### src/rtl/pipeline_hazard_ctrl_pkg.sv
// mips_pipe_pkg: shared types and constants for the MIPS pipeline hazard logic
package mips_pipe_pkg;
  localparam int REG_W = 5;
  typedef logic [REG_W-1:0] reg_t;
  typedef enum logic {RUN, MC_BUSY} state_t;
  typedef logic [1:0] fwd_t;
  localparam fwd_t FWD_REG = 2'b00;
  localparam fwd_t FWD_WB  = 2'b01;
  localparam fwd_t FWD_MEM = 2'b10;
endpackage

### src/rtl/pipeline_hazard_ctrl_if.sv
// pipeline_hazard_ctrl_if: signal bundle between the pipeline datapath and the hazard controller
interface pipeline_hazard_ctrl_if #(parameter int CNT_W = 32);
  import mips_pipe_pkg::*;
  reg_t id_rs, id_rt, ex_rs, ex_rt, ex_dst, mem_dst, wb_dst;
  logic id_uses_rt, ex_mem_read, ex_branch_taken, ex_mc_start, mem_reg_write, wb_reg_write;
  logic pc_en, if_id_en, id_ex_en, if_id_flush, id_ex_flush, ex_mem_bubble, busy;
  fwd_t fwd_a, fwd_b;
  logic [CNT_W-1:0] stall_cycles, flush_count;
  modport master (
    output id_rs, id_rt, id_uses_rt, ex_rs, ex_rt, ex_dst, ex_mem_read, ex_branch_taken,
           ex_mc_start, mem_dst, mem_reg_write, wb_dst, wb_reg_write,
    input  pc_en, if_id_en, id_ex_en, if_id_flush, id_ex_flush, ex_mem_bubble,
           fwd_a, fwd_b, busy, stall_cycles, flush_count
  );
  modport slave (
    input  id_rs, id_rt, id_uses_rt, ex_rs, ex_rt, ex_dst, ex_mem_read, ex_branch_taken,
           ex_mc_start, mem_dst, mem_reg_write, wb_dst, wb_reg_write,
    output pc_en, if_id_en, id_ex_en, if_id_flush, id_ex_flush, ex_mem_bubble,
           fwd_a, fwd_b, busy, stall_cycles, flush_count
  );
endinterface

### src/rtl/pipeline_hazard_ctrl_fwd_sel.sv
// fwd_sel: EX operand forwarding select, EX/MEM result preferred over MEM/WB
module fwd_sel
  import mips_pipe_pkg::*;
(
  input  reg_t src,
  input  reg_t mem_dst,
  input  logic mem_reg_write,
  input  reg_t wb_dst,
  input  logic wb_reg_write,
  output fwd_t sel
);
  always_comb
    sel = (mem_reg_write && mem_dst != '0 && mem_dst == src) ? FWD_MEM :
          (wb_reg_write && wb_dst != '0 && wb_dst == src) ? FWD_WB : FWD_REG;
endmodule

### src/rtl/pipeline_hazard_ctrl.sv
// pipeline_hazard_ctrl: stall/flush/bubble control and operand forwarding for the 5-stage pipeline
module pipeline_hazard_ctrl
  import mips_pipe_pkg::*;
#(
  parameter int MC_LATENCY = 4,
  parameter int CNT_W = 32
) (
  input logic clk,
  input logic rst,
  pipeline_hazard_ctrl_if.slave bus
);
  localparam logic [3:0] CNT_INIT = 4'(MC_LATENCY - 2);
  state_t state, state_nxt;
  logic [3:0] cnt, cnt_nxt;
  logic [CNT_W-1:0] stall_cycles, flush_count;
  logic hazard, branch, mc_start, load_use, freeze, pc_en;
  assign hazard = bus.ex_mem_read && bus.ex_dst != '0 &&
                  (bus.ex_dst == bus.id_rs || (bus.id_uses_rt && bus.ex_dst == bus.id_rt));
  // state and counters move on the falling edge, in step with the pipeline registers
  always_ff @(negedge clk) begin
    if (rst) begin
      state <= RUN;
      cnt <= '0;
      stall_cycles <= '0;
      flush_count <= '0;
    end else begin
      state <= state_nxt;
      cnt <= cnt_nxt;
      stall_cycles <= stall_cycles + CNT_W'(!pc_en);
      flush_count <= flush_count + CNT_W'(branch);
    end
  end
  always_comb begin
    state_nxt = state;
    cnt_nxt = cnt;
    branch = 1'b0;
    mc_start = 1'b0;
    load_use = 1'b0;
    freeze = 1'b0;
    if (state == RUN) begin
      branch = bus.ex_branch_taken;
      mc_start = !branch && bus.ex_mc_start;
      load_use = !branch && !bus.ex_mc_start && hazard;
      freeze = mc_start;
      state_nxt = mc_start ? MC_BUSY : RUN;
      cnt_nxt = mc_start ? CNT_INIT : cnt;
    end else begin
      freeze = cnt != '0;
      state_nxt = freeze ? MC_BUSY : RUN;
      cnt_nxt = freeze ? cnt - 4'd1 : cnt;
    end
    pc_en = !freeze && !load_use;
  end
  assign bus.pc_en = pc_en;
  assign bus.if_id_en = pc_en;
  assign bus.id_ex_en = !freeze;
  assign bus.if_id_flush = branch;
  assign bus.id_ex_flush = branch || load_use;
  assign bus.ex_mem_bubble = freeze;
  assign bus.busy = state == MC_BUSY;
  assign bus.stall_cycles = stall_cycles;
  assign bus.flush_count = flush_count;
  fwd_sel u_fwd_a (
    .src(bus.ex_rs), .mem_dst(bus.mem_dst), .mem_reg_write(bus.mem_reg_write),
    .wb_dst(bus.wb_dst), .wb_reg_write(bus.wb_reg_write), .sel(bus.fwd_a)
  );
  fwd_sel u_fwd_b (
    .src(bus.ex_rt), .mem_dst(bus.mem_dst), .mem_reg_write(bus.mem_reg_write),
    .wb_dst(bus.wb_dst), .wb_reg_write(bus.wb_reg_write), .sel(bus.fwd_b)
  );
endmodule

### src/flat_wrapper.sv
// flat-port wrapper written by rule: the top's interface ports become plain ports
module pipeline_hazard_ctrl_flat import mips_pipe_pkg::*;
#(
  parameter int MC_LATENCY = 4,
  parameter int CNT_W = 32
)
  (clk, rst, bus_id_rs, bus_id_rt, bus_id_uses_rt, bus_ex_rs, bus_ex_rt, bus_ex_dst, bus_ex_mem_read, bus_ex_branch_taken, bus_ex_mc_start, bus_mem_dst, bus_mem_reg_write, bus_wb_dst, bus_wb_reg_write, bus_pc_en, bus_if_id_en, bus_id_ex_en, bus_if_id_flush, bus_id_ex_flush, bus_ex_mem_bubble, bus_fwd_a, bus_fwd_b, bus_busy, bus_stall_cycles, bus_flush_count);
  pipeline_hazard_ctrl_if #(.CNT_W(CNT_W)) bus_i ();
  input logic clk;
  input logic rst;
  input wire logic [$bits(bus_i.id_rs)-1:0] bus_id_rs;
  input wire logic [$bits(bus_i.id_rt)-1:0] bus_id_rt;
  input wire logic [$bits(bus_i.id_uses_rt)-1:0] bus_id_uses_rt;
  input wire logic [$bits(bus_i.ex_rs)-1:0] bus_ex_rs;
  input wire logic [$bits(bus_i.ex_rt)-1:0] bus_ex_rt;
  input wire logic [$bits(bus_i.ex_dst)-1:0] bus_ex_dst;
  input wire logic [$bits(bus_i.ex_mem_read)-1:0] bus_ex_mem_read;
  input wire logic [$bits(bus_i.ex_branch_taken)-1:0] bus_ex_branch_taken;
  input wire logic [$bits(bus_i.ex_mc_start)-1:0] bus_ex_mc_start;
  input wire logic [$bits(bus_i.mem_dst)-1:0] bus_mem_dst;
  input wire logic [$bits(bus_i.mem_reg_write)-1:0] bus_mem_reg_write;
  input wire logic [$bits(bus_i.wb_dst)-1:0] bus_wb_dst;
  input wire logic [$bits(bus_i.wb_reg_write)-1:0] bus_wb_reg_write;
  output wire logic [$bits(bus_i.pc_en)-1:0] bus_pc_en;
  output wire logic [$bits(bus_i.if_id_en)-1:0] bus_if_id_en;
  output wire logic [$bits(bus_i.id_ex_en)-1:0] bus_id_ex_en;
  output wire logic [$bits(bus_i.if_id_flush)-1:0] bus_if_id_flush;
  output wire logic [$bits(bus_i.id_ex_flush)-1:0] bus_id_ex_flush;
  output wire logic [$bits(bus_i.ex_mem_bubble)-1:0] bus_ex_mem_bubble;
  output wire logic [$bits(bus_i.fwd_a)-1:0] bus_fwd_a;
  output wire logic [$bits(bus_i.fwd_b)-1:0] bus_fwd_b;
  output wire logic [$bits(bus_i.busy)-1:0] bus_busy;
  output wire logic [$bits(bus_i.stall_cycles)-1:0] bus_stall_cycles;
  output wire logic [$bits(bus_i.flush_count)-1:0] bus_flush_count;
  assign bus_i.id_rs = bus_id_rs;
  assign bus_i.id_rt = bus_id_rt;
  assign bus_i.id_uses_rt = bus_id_uses_rt;
  assign bus_i.ex_rs = bus_ex_rs;
  assign bus_i.ex_rt = bus_ex_rt;
  assign bus_i.ex_dst = bus_ex_dst;
  assign bus_i.ex_mem_read = bus_ex_mem_read;
  assign bus_i.ex_branch_taken = bus_ex_branch_taken;
  assign bus_i.ex_mc_start = bus_ex_mc_start;
  assign bus_i.mem_dst = bus_mem_dst;
  assign bus_i.mem_reg_write = bus_mem_reg_write;
  assign bus_i.wb_dst = bus_wb_dst;
  assign bus_i.wb_reg_write = bus_wb_reg_write;
  assign bus_pc_en = bus_i.pc_en;
  assign bus_if_id_en = bus_i.if_id_en;
  assign bus_id_ex_en = bus_i.id_ex_en;
  assign bus_if_id_flush = bus_i.if_id_flush;
  assign bus_id_ex_flush = bus_i.id_ex_flush;
  assign bus_ex_mem_bubble = bus_i.ex_mem_bubble;
  assign bus_fwd_a = bus_i.fwd_a;
  assign bus_fwd_b = bus_i.fwd_b;
  assign bus_busy = bus_i.busy;
  assign bus_stall_cycles = bus_i.stall_cycles;
  assign bus_flush_count = bus_i.flush_count;
  pipeline_hazard_ctrl #(.MC_LATENCY(MC_LATENCY), .CNT_W(CNT_W)) u_core (.clk(clk), .rst(rst), .bus(bus_i));
endmodule
### config.mk
export PLATFORM = asap7
export DESIGN_NAME = pipeline_hazard_ctrl_flat
export DESIGN_NICKNAME = d
export VERILOG_FILES = /design/src/rtl/pipeline_hazard_ctrl_pkg.sv /design/src/rtl/pipeline_hazard_ctrl_if.sv /design/src/rtl/pipeline_hazard_ctrl_fwd_sel.sv /design/src/rtl/pipeline_hazard_ctrl.sv /design/src/flat_wrapper.sv
export SDC_FILE = /design/constraint.sdc
export NUM_CORES = 1
export LEC_CHECK = 0
export BUFFER_PORTS_ARGS = -buffer_cell BUFx2_ASAP7_75t_R
export CAP_MARGIN = 20
export CORE_MARGIN = 1
export CORE_UTILIZATION = 49
export CORNER = BC
export DETAILED_ROUTE_END_ITERATION = 10
export HOLD_SLACK_MARGIN = 2.0
export MAX_ROUTING_LAYER = M5
export PLACE_DENSITY = 0.86
export SYNTH_ARGS = -nofsm -noshare
export SYNTH_HDL_FRONTEND = slang
export SYNTH_SLANG_ARGS = --single-unit
### constraint.sdc
# times in ps, capacitances in fF
create_clock -name clk -period 240 [get_ports clk]
set_input_delay 24 -clock clk [delete_from_list [all_inputs] [get_ports clk]]
set_output_delay 24 -clock clk [all_outputs]
set_load 10 [all_outputs]
======== Word-level counts from Yosys, hierarchy flattened ========
Index checks and enable logic that the tools add are counted.
operators by class
  $add $sub $neg .......................... 3
  muxes and demuxes ....................... 13
  equal/unequal tests ..................... 7
  reductions and logical operators ........ 26
operators with widths
  cell                                               count
  adder 32 x 1 -> 32 bit                             2
  == test 5 bit                                      6
  nonzero test 5 bit                                 3
  logical AND 1 bit                                  13
  2-to-1 mux 4 bit                                   3
  2-to-1 mux 1 bit                                   8
  logical NOT 1 bit                                  5
  2-to-1 mux 2 bit                                   2
  nonzero test 4 bit                                 1
  subtractor 4 x 1 -> 4 bit (second input constant)  1
  logical OR 1 bit                                   2
  inequality test 2 bit (second input constant)      1
  AND reduction 2 bit                                1
  nonzero test 2 bit                                 1
storage, ports and cells
  register bits ........................... 69
  output and inout port bits .............. 75
  bits of input ports ..................... 43
  word-level logic and storage cells ...... 53

======== Depth between registers and ports, before layout ========
Gate-level depths: netlist (run 1).
  word-level depth ........................ 10
  depth in mapped cells ................... 9

======== By module ========
From an unflattened synthesis (run 1), not the netlist that was laid out.
unflattened totals
  cell total of the unflattened synthesis .. 463
  area, all modules ....................... 58.203 um^2
by module, submodules not included
  module                instances  cells each  area each (um^2)
  pipeline_hazard_ctrl  1          421         52.721
  fwd_sel               2          21          2.741

==> results.yml, run 1 <==
outcome:
  status: "finished, violations left"
  violations: "setup timing"
sta:
  clock_skew_ps: 2.868
  fin_ws_ps: -100.6
  rsz0062_at_grt: "yes"
  holdWs_ps: 52.78
  worst_pin_slew_ps: 50.92
  finalSetupViolCount: 126
  hold_viol: 0
  drv_slew: 0
  slew_headroom_pct: 84.09
logic_synthesis:
  synthArstFlopShare_pct: 0
  synth_area_sq_um: 56.05
  synth_fa_ha_area_share_pct: 0
  syn_nets: 490
  synth.yosys.warnings: 1
  synth-compound-area-share_pct: 13.19
  synth_flop_cell: "DFFLQNx1"
  netlist_top_cells_count: "INVx1 (75), DFFLQNx1 (69), AND3x1 (41)"
  ys_seq_elements: 69
  synth-simple-area-share_pct: 30.33
  synth_cell_types: 30
  syn_inst: 447
  synth_comb_area_leader: "simple AND/OR/NAND/NOR gates"
  synth_most_common_cell: "INVx1"
  synth.avg_cell_area_sq_um: 0.1254
  yosysTopAreaCellShare_pct: 35.90
  synth_top_cell_by_area: "DFFLQNx1"
  yosys-top-cells-area: "DFFLQNx1 (36%), XNOR2x2 (11%), AND3x1 (6.4%)"
  yosysSeqAreaShare_pct: 35.90
  synth_xor_area_share_pct: 12.36
power:
  p_leak_uw: 0.08082
  peakVddDrop_v: 0.005308
  power_density_nw_per_um2: 10860
critical_path:
  slowest_stage: "DFFLQNx1"
  arrival_ps: 317
  critPathTopFamily: "buffers and inverters"
  crit_required_ps: 216
  endpoint_kind: "output pin"
  max_stage_delay_ps: 40
  worst_setup_path_start_kind: "flop"
  crit_chain: "BUFx6f, INVx8, AO21x2, AND2x4, AO21x2, INVx5, BUFx12f"
  path_common_cell: "AO21x2"
  path_buf_inv: 4
  critPathMaxFanout: 3
  critPathKind: "flop to output pin"
grt:
  grt_pass1_vias: 5256
  grt_remaining_overflow: 0
  grt_pass1_wl_um: 2538
  track_usage_pct: 15.83
  grt_max_degree: 32
detailed_routing:
  avgViaCountPerCell: 6.775
  wl_per_cell_um: 2.211
  drtPass1Iterations: 4
  drcViolationCount: 0
  antenna_left: 0
  wirelength_um: 1802
  via_count: 5522
  dr.first_iter.drc_count: 77
die:
  start_util_pct: 50.03
  fp.dieW_um: 12.69
  rows: 39
  die-area_sq_um: 161.1
  ios: 118
  die_h_um: 12.69
  core_area_sq_um: 112.0
run:
  maxCapViolCount: 0
cells_and_area:
  fin_cells: 815
  fin_nets: 776
  drive_above_1_share_pct: 59.57
  final_cell_area_sq_um: 92.22
  diodes: 0
  nFillCells: 379
  fin_util_pct: 82.32
  syn2layout_area_growth_pct: 64.54
min_path:
  hold_class: "flop to flop"
clocking:
  cts_root_buffer: "BUFx4"
  htreeDepth: 3
  cts_sinks: 69
  clk_pin_slew_ps: 16
  clk_path_buf_depth: 2
  cts_inserted_buffers: 9
  clkLatencyLatePin_ps: 49
  hold_buffers: 0
  cts_tree: "built"
place:
  dp_hpwl_um: 1013
  placed_cell_area_sq_um: 72.26
  dp.cells: 692
  gp_congestion: 0.5977
  port_buffers: 117
## layout by cell type, fill, tap and decap left out, types with 5 or more instances in the layout
master	netlist	final
XNOR2x2	40	40
BUFx3	3	153
AO21x1	20	17
NAND2x1	21	18
OR4x1	17	17
BUFx4	0	9
INVx2	2	30
OR5x1	14	14
INVx1	75	43
DFFLQNx1	69	69
OR2x2	16	16
BUFx2	13	39
OR3x1	31	30
AND2x2	15	13
BUFx12f	0	12
AND3x1	41	41
AOI221x1	5	5
BUFx6f	0	87
OA211x2	5	5
OA21x2	7	7
AND4x1	6	6
OAI21x1	11	11
NOR2x1	13	13
## cell families after synthesis
logic type,after synthesis
buf+inv,93
xor+xnor,43
simple gates,182
compound gates,60
flops,69
## metrics by stage
step | power [uW] | setup slack [ps] | TNS, ps
after floorplan | 574.1 | -87.76 | -3219
after global placement | 617.9 | -85.25 | -4271
after detailed placement | 620.6 | -87.98 | -4387
after CTS | 977.4 | -100.0 | -3647
after global routing | 1017 | -107.0 | -4586
final | 1002 | -100.6 | -4178
## layout make-up
type	instances	area (sq um)	share of cell area, %
Tap cell	78	2.274	2.466
Sequential cell	69	20.12	21.82
Multi-Input combinational cell	285	31.86	34.55
Clock buffer	15	1.720	1.866
Inverter	77	4.053	4.395
Timing Repair Buffer	291	32.19	34.91
## worst reg2reg max path, stage by stage (launching register included)
cell and delay [ps]:
DFFLQNx1 46, BUFx3 19, OR4x1 31, OR5x1 37, OR5x1 40, BUFx6f 20, BUFx6f 14, BUFx12f 13
OR3x1 20, AND3x1 13
## final timing paths
kind,from,to,slack (ps),cells past startpoint
worst max-delay path,u_core.bus.busy,bus_if_id_en,-101,7
worst min-delay path,u_core.bus.stall_cycles[12],u_core.bus.stall_cycles[12],53,2
worst max register to register,u_core.bus.flush_count[2],u_core.bus.flush_count[24],-22,9
worst min register to register,u_core.bus.stall_cycles[12],u_core.bus.stall_cycles[12],53,2
## what timing repair did
item                       in CTS  in global routing
pin swaps                      36                 23
hold endpoints to repair        0                  0
setup buffers                  68                 42
gates cloned                    2                  0
setup endpoints to repair     122                121
resized for setup             297                 23
## power breakdown
part	leakage (uW)	switching, uW	total (uW)	internal [uW]
sequential	0.0114	3.18	437	434
clock	0.00136	155	326	171
combinational	0.0681	104	238	134
## flip-flops by register name (all words and copies together), names as in the netlist
register and cells:
u_core.bus.busy 1, u_core.bus.flush_count 32, u_core.bus.stall_cycles 32, u_core.cnt 4
## routing by layer
metal  GRT usage [%]  wire length (um)
M6                 -                 0
M3             27.39               974
M2             22.86               561
M4             4.810               202
M5             3.599                64
M7                 -                 0
(Power assumes the default switching activity.)
==> run 2: changes to the inputs <==
- PLACE_DENSITY: 0.86 -> 0.91
==> run 2 against run 1 <==
Net effect:
- the flow still finishes with violations (setup timing)
- critical path depth is 1 lower
- routed wire length increased by 8.3%
- combinational power shrank 3%
- cell area hardly changed
- global-route usage grew 0.83 points
- register-to-register slack got worse by 9 ps
- worst setup slack worse by 6.9 ps
- critical endpoint unchanged
- highest routed layer unchanged
==> results.yml, run 2 (synthesized netlist as in run 1, its figures left out) <==
cells_and_area:
  layout_commonest_cell: "BUFx3"
  fin_cells: 823
  layout_common_cells: "BUFx3 (170), BUFx6f (85), DFFLQNx1 (69)"
  diodes: 0
  multi_input_comb_area_sq_um: 31.70
  fin_nets: 783
  regArea_sq_um: 20.12
  syn2layout_area_growth_pct: 64.67
  nFillCells: 404
  top_regs: "u_core.bus.flush_count x32, u_core.bus.stall_cycles x32, u_core.cnt x4"
  final_cell_area_sq_um: 92.29
  drive_above_1_share_pct: 59.73
  fin_util_pct: 82.39
detailed_routing:
  wl_m2_um: 573
  avgViaCountPerCell: 6.945
  via_count: 5716
  wl_m3_um: 1044
  m4_wirelength_um: 224
  drcViolationCount: 0
  wirelength_um: 1952
  wl_per_cell_um: 2.372
  drtPass1Iterations: 6
  dr.first_iter.drc_count: 73
  antenna_left: 0
clocking:
  cts_sinks: 69
  clkLatencyLatePin_ps: 50
  cts_tree: "built"
  clk_pin_slew_ps: 19
  cts_inserted_buffers: 9
  htreeDepth: 3
  cts_root_buffer: "BUFx4"
  clk_path_buf_depth: 2
  hold_buffers: 0
place:
  dp.cells: 688
  port_buffers: 117
  gp_congestion: 0.6373
  dp_hpwl_um: 1035
  placed_cell_area_sq_um: 71.85
die:
  fp.dieW_um: 12.69
  die_h_um: 12.69
  start_util_pct: 50.03
  ios: 118
  core_area_sq_um: 112.0
  die-area_sq_um: 161.1
  rows: 39
sta:
  rsz0062_at_grt: "yes"
  fin_ws_ps: -107.5
  finalSetupViolCount: 127
  clock_skew_ps: 3.592
  hold_viol: 0
  slew_headroom_pct: 86.25
  worst_pin_slew_ps: 44.01
  drv_slew: 0
power:
  p_leak_uw: 0.08076
  peakVddDrop_v: 0.005670
  total_power_uw: 1102
  power_density_nw_per_um2: 11950
critical_path:
  critPathMaxFanout: 3
  crit_required_ps: 216
  worst_setup_path_start_kind: "flop"
  endpoint_kind: "output pin"
  arrival_ps: 324
  critPathKind: "flop to output pin"
run:
  maxCapViolCount: 0
outcome:
  violations: "setup timing"
  status: "finished, violations left"
grt:
  grt_pass1_wl_um: 2641
  grt_remaining_overflow: 0
  grt_pass1_vias: 5389
  track_usage_pct: 16.67
  grt_max_degree: 21
min_path:
  hold_class: "flop to flop"
run 2: routing by layer:
layer / vias up / global-route usage (%) / share of wire (%)
M1: 2093 / - / -
M2: 2931 / 23.49 / 29
M3: 554 / 28.46 / 53
M4: 138 / 4.810 / 11
M5: 0 / 5.222 / 5.6
M6: 0 / - / 0
M7: - / - / 0
run 2: area by class of cell:
type                    instances  area share (%)
flip-flops and latches         69           21.80
inverters                      77           4.376
well taps                      78           2.464
clock buffers                  14           2.449
clock inverters                 2          0.1896
multi-input cells             285           34.34
repair buffers                298           34.38
run 2: metrics by stage:
| step | worst slack [ps] | hold WS, ps | setup TNS (ps) |
|---|---|---|---|
| 6_report | -107.5 | 54.94 | -4555 |
| 5_1_grt | -111.2 | 58.54 | -4839 |
| 4_1_cts | -101.6 | 53.13 | -3859 |
| 3_5_place_dp | -87.16 | 45.74 | -4306 |
| 3_3_place_gp | -85.45 | 45.05 | -4188 |
| 2_1_floorplan | -87.76 | 43.53 | -3219 |
run 2: path summary, 6_finish.rpt:
| kind | from | end | slack [ps] | cells past startpoint |
|---|---|---|---|---|
| worst max-delay path | u_core.cnt[2] | bus_if_id_en | -107 | 6 |
| worst max register to register | u_core.bus.stall_cycles[6] | u_core.bus.stall_cycles[28] | -31 | 8 |
| worst min register to register | u_core.bus.stall_cycles[12] | u_core.bus.stall_cycles[12] | 55 | 2 |
| worst min-delay path | u_core.bus.stall_cycles[12] | u_core.bus.stall_cycles[12] | 55 | 2 |
run 2: repair_timing:
action	4_1_cts	5_1_grt
hold endpoints to repair	0	0
endpoints found under the setup margin	119	125
pin swaps	39	28
setup buffers	78	42
gates cloned	1	0
resized for setup	278	18
run 2: power by group:
part	internal (uW)	switching [uW]	leakage [uW]
clock	253	181	0.00213
combinational	128	104	0.0673
sequential	433	3.33	0.0114
run 2: critical path: stages, from the launching register on:
cell and delay, ps:
DFFLQNx1 43, AND4x1 29, NAND2x1 12, AND2x4 16, AO21x2 23, INVx5 10, BUFx12f 16
==> run 3: changes to the inputs <==
- CORE_UTILIZATION: 49 -> 44
- PLACE_DENSITY: 0.91 -> 0.84
==> run 3 against run 2 <==
Net effect:
- the flow still finishes with violations (setup timing)
- combinational power fell by 4%
- sequential share of layout area increased by 0.49 points
- critical path depth rose by 1
- clock power shrank 33%
- sequential cell count is the same
- global-route usage down 3.1 points
==> results.yml, run 3 (synthesized netlist as in run 1, its figures left out) <==
clocking:
  htreeDepth: 3
  cts_inserted_buffers: 9
  cts_sinks: 69
  cts_root_buffer: "BUFx4"
  clkLatencyLatePin_ps: 49
  hold_buffers: 0
  cts_tree: "built"
  clk_path_buf_depth: 2
  clk_pin_slew_ps: 15
die:
  die_h_um: 13.29
  start_util_pct: 45.08
  fp.dieW_um: 13.29
  die-area_sq_um: 176.5
  rows: 41
  ios: 118
  core_area_sq_um: 124.3
place:
  post-place-ws_ps: -87.81
  placed_cell_area_sq_um: 73.19
  dp.cells: 704
  gp_congestion: 0.6006
  dp_hpwl_um: 1012
  port_buffers: 117
sta:
  drv_slew: 0
  worst_pin_slew_ps: 46.08
  hold_viol: 0
  finalSetupViolCount: 123
  rsz0062_at_grt: "yes"
  fin_ws_ps: -99.14
  clock_skew_ps: 2.947
  slew_headroom_pct: 85.60
detailed_routing:
  m4_wirelength_um: 127
  wl_m3_um: 824
  avgViaCountPerCell: 6.365
  dr.first_iter.drc_count: 47
  antenna_left: 0
  wirelength_um: 1525
  drcViolationCount: 0
  wl_per_cell_um: 1.883
  drtPass1Iterations: 3
  wl_m2_um: 495
  via_count: 5156
critical_path:
  critPathMaxFanout: 4
  critPathKind: "flop to output pin"
  arrival_ps: 315
  r2r_setup_slack_ps: -13
  r2r-start: "u_core.bus.stall_cycles[10]"
  rr_worst_depth: 9
  r2r-end: "u_core.bus.stall_cycles[31]"
  crit_required_ps: 216
  endpoint_kind: "output pin"
  worst_setup_path_start_kind: "flop"
power:
  p_leak_uw: 0.07846
  peakVddDrop_v: 0.006109
  total_power_uw: 950.6
  power_density_nw_per_um2: 10530
cells_and_area:
  syn2layout_area_growth_pct: 61.08
  layout_commonest_cell: "BUFx3"
  fin_nets: 768
  nFillCells: 558
  layout_common_cells: "BUFx3 (150), BUFx6f (86), DFFLQNx1 (69)"
  diodes: 0
  regArea_sq_um: 20.12
  drive_above_1_share_pct: 59.07
  fin_cells: 810
  multi_input_comb_area_sq_um: 31.74
  fin_util_pct: 72.61
  final_cell_area_sq_um: 90.28
  top_regs: "u_core.bus.flush_count x32, u_core.bus.stall_cycles x32, u_core.cnt x4"
grt:
  grt_remaining_overflow: 0
  grt_pass1_wl_um: 2404
  grt_pass1_vias: 5216
  grt_max_degree: 25
  track_usage_pct: 13.61
min_path:
  hold_class: "flop to flop"
  hold_end: "u_core.bus.stall_cycles[19]"
  worstHoldPathCells: 2
  hp-start: "u_core.bus.stall_cycles[19]"
outcome:
  violations: "setup timing"
  status: "finished, violations left"
run:
  maxCapViolCount: 0
run 3: cell types whose count changed in the layout (fill, tap and decap cells not counted), sizes merged:
| cell | delta |
|---|---|
| BUF | -16 |
| INV | -1 |
run 3: routing by layer:
layer	vias to the layer above	GRT usage, %	share of wire [%]
M4	88	3.446	8.3
M5	0	3.850	5.1
M7	-	-	0
M1	2063	-	-
M6	0	-	0
M3	325	23.46	54
M2	2680	19.82	32
run 3: how the worst max path moves through the flow:
stage | start | to | depth (start not counted)
floorplan | u_core.cnt[0] | bus_pc_en | 7
global placement | bus_ex_dst[2] | u_core.bus.stall_cycles[7] | 8
detailed placement | bus_ex_dst[4] | u_core.bus.stall_cycles[20] | 8
CTS | u_core.bus.busy | bus_pc_en | 7
global route | u_core.bus.busy | bus_pc_en | 7
finish | u_core.bus.busy | bus_pc_en | 7
run 3: metrics by stage:
| step | setup TNS [ps] | hold slack, ps |
|---|---|---|
| 2_1_floorplan | -3219 | 43.53 |
| 3_3_place_gp | -4200 | 45.56 |
| 3_5_place_dp | -4314 | 45.51 |
| 4_1_cts | -3736 | 47.35 |
| 5_1_grt | -4311 | 56.68 |
| 6_report | -3894 | 54.76 |
run 3: power breakdown:
group / switching (uW) / internal (uW)
Sequential: 2.78 / 434
Combinational: 99.0 / 123
Clock: 152 / 140
run 3: worst max-delay path: stages, from the launching register on:
cell and delay [ps]:
DFFLQNx1 39, BUFx6f 17, INVx8 5, AO21x2 19, AND2x4 14, AO21x2 22, INVx5 10, BUFx12f 16
run 3: layout make-up:
class                   count  area share (%)
clock inverters             1         0.08075
flip-flops and latches     69           22.29
well taps                  82           2.649
repair buffers            283           33.74
clock buffers              13           1.567
inverters                  77           4.522
multi-input cells         285           35.16
run 3: what timing repair did:
item | 4_1_cts | 5_1_grt
setup buffers | 68 | 29
endpoints found under the hold margin | 0 | 0
gates resized for setup | 284 | 12
pin swaps | 33 | 16
setup endpoints to repair | 120 | 124
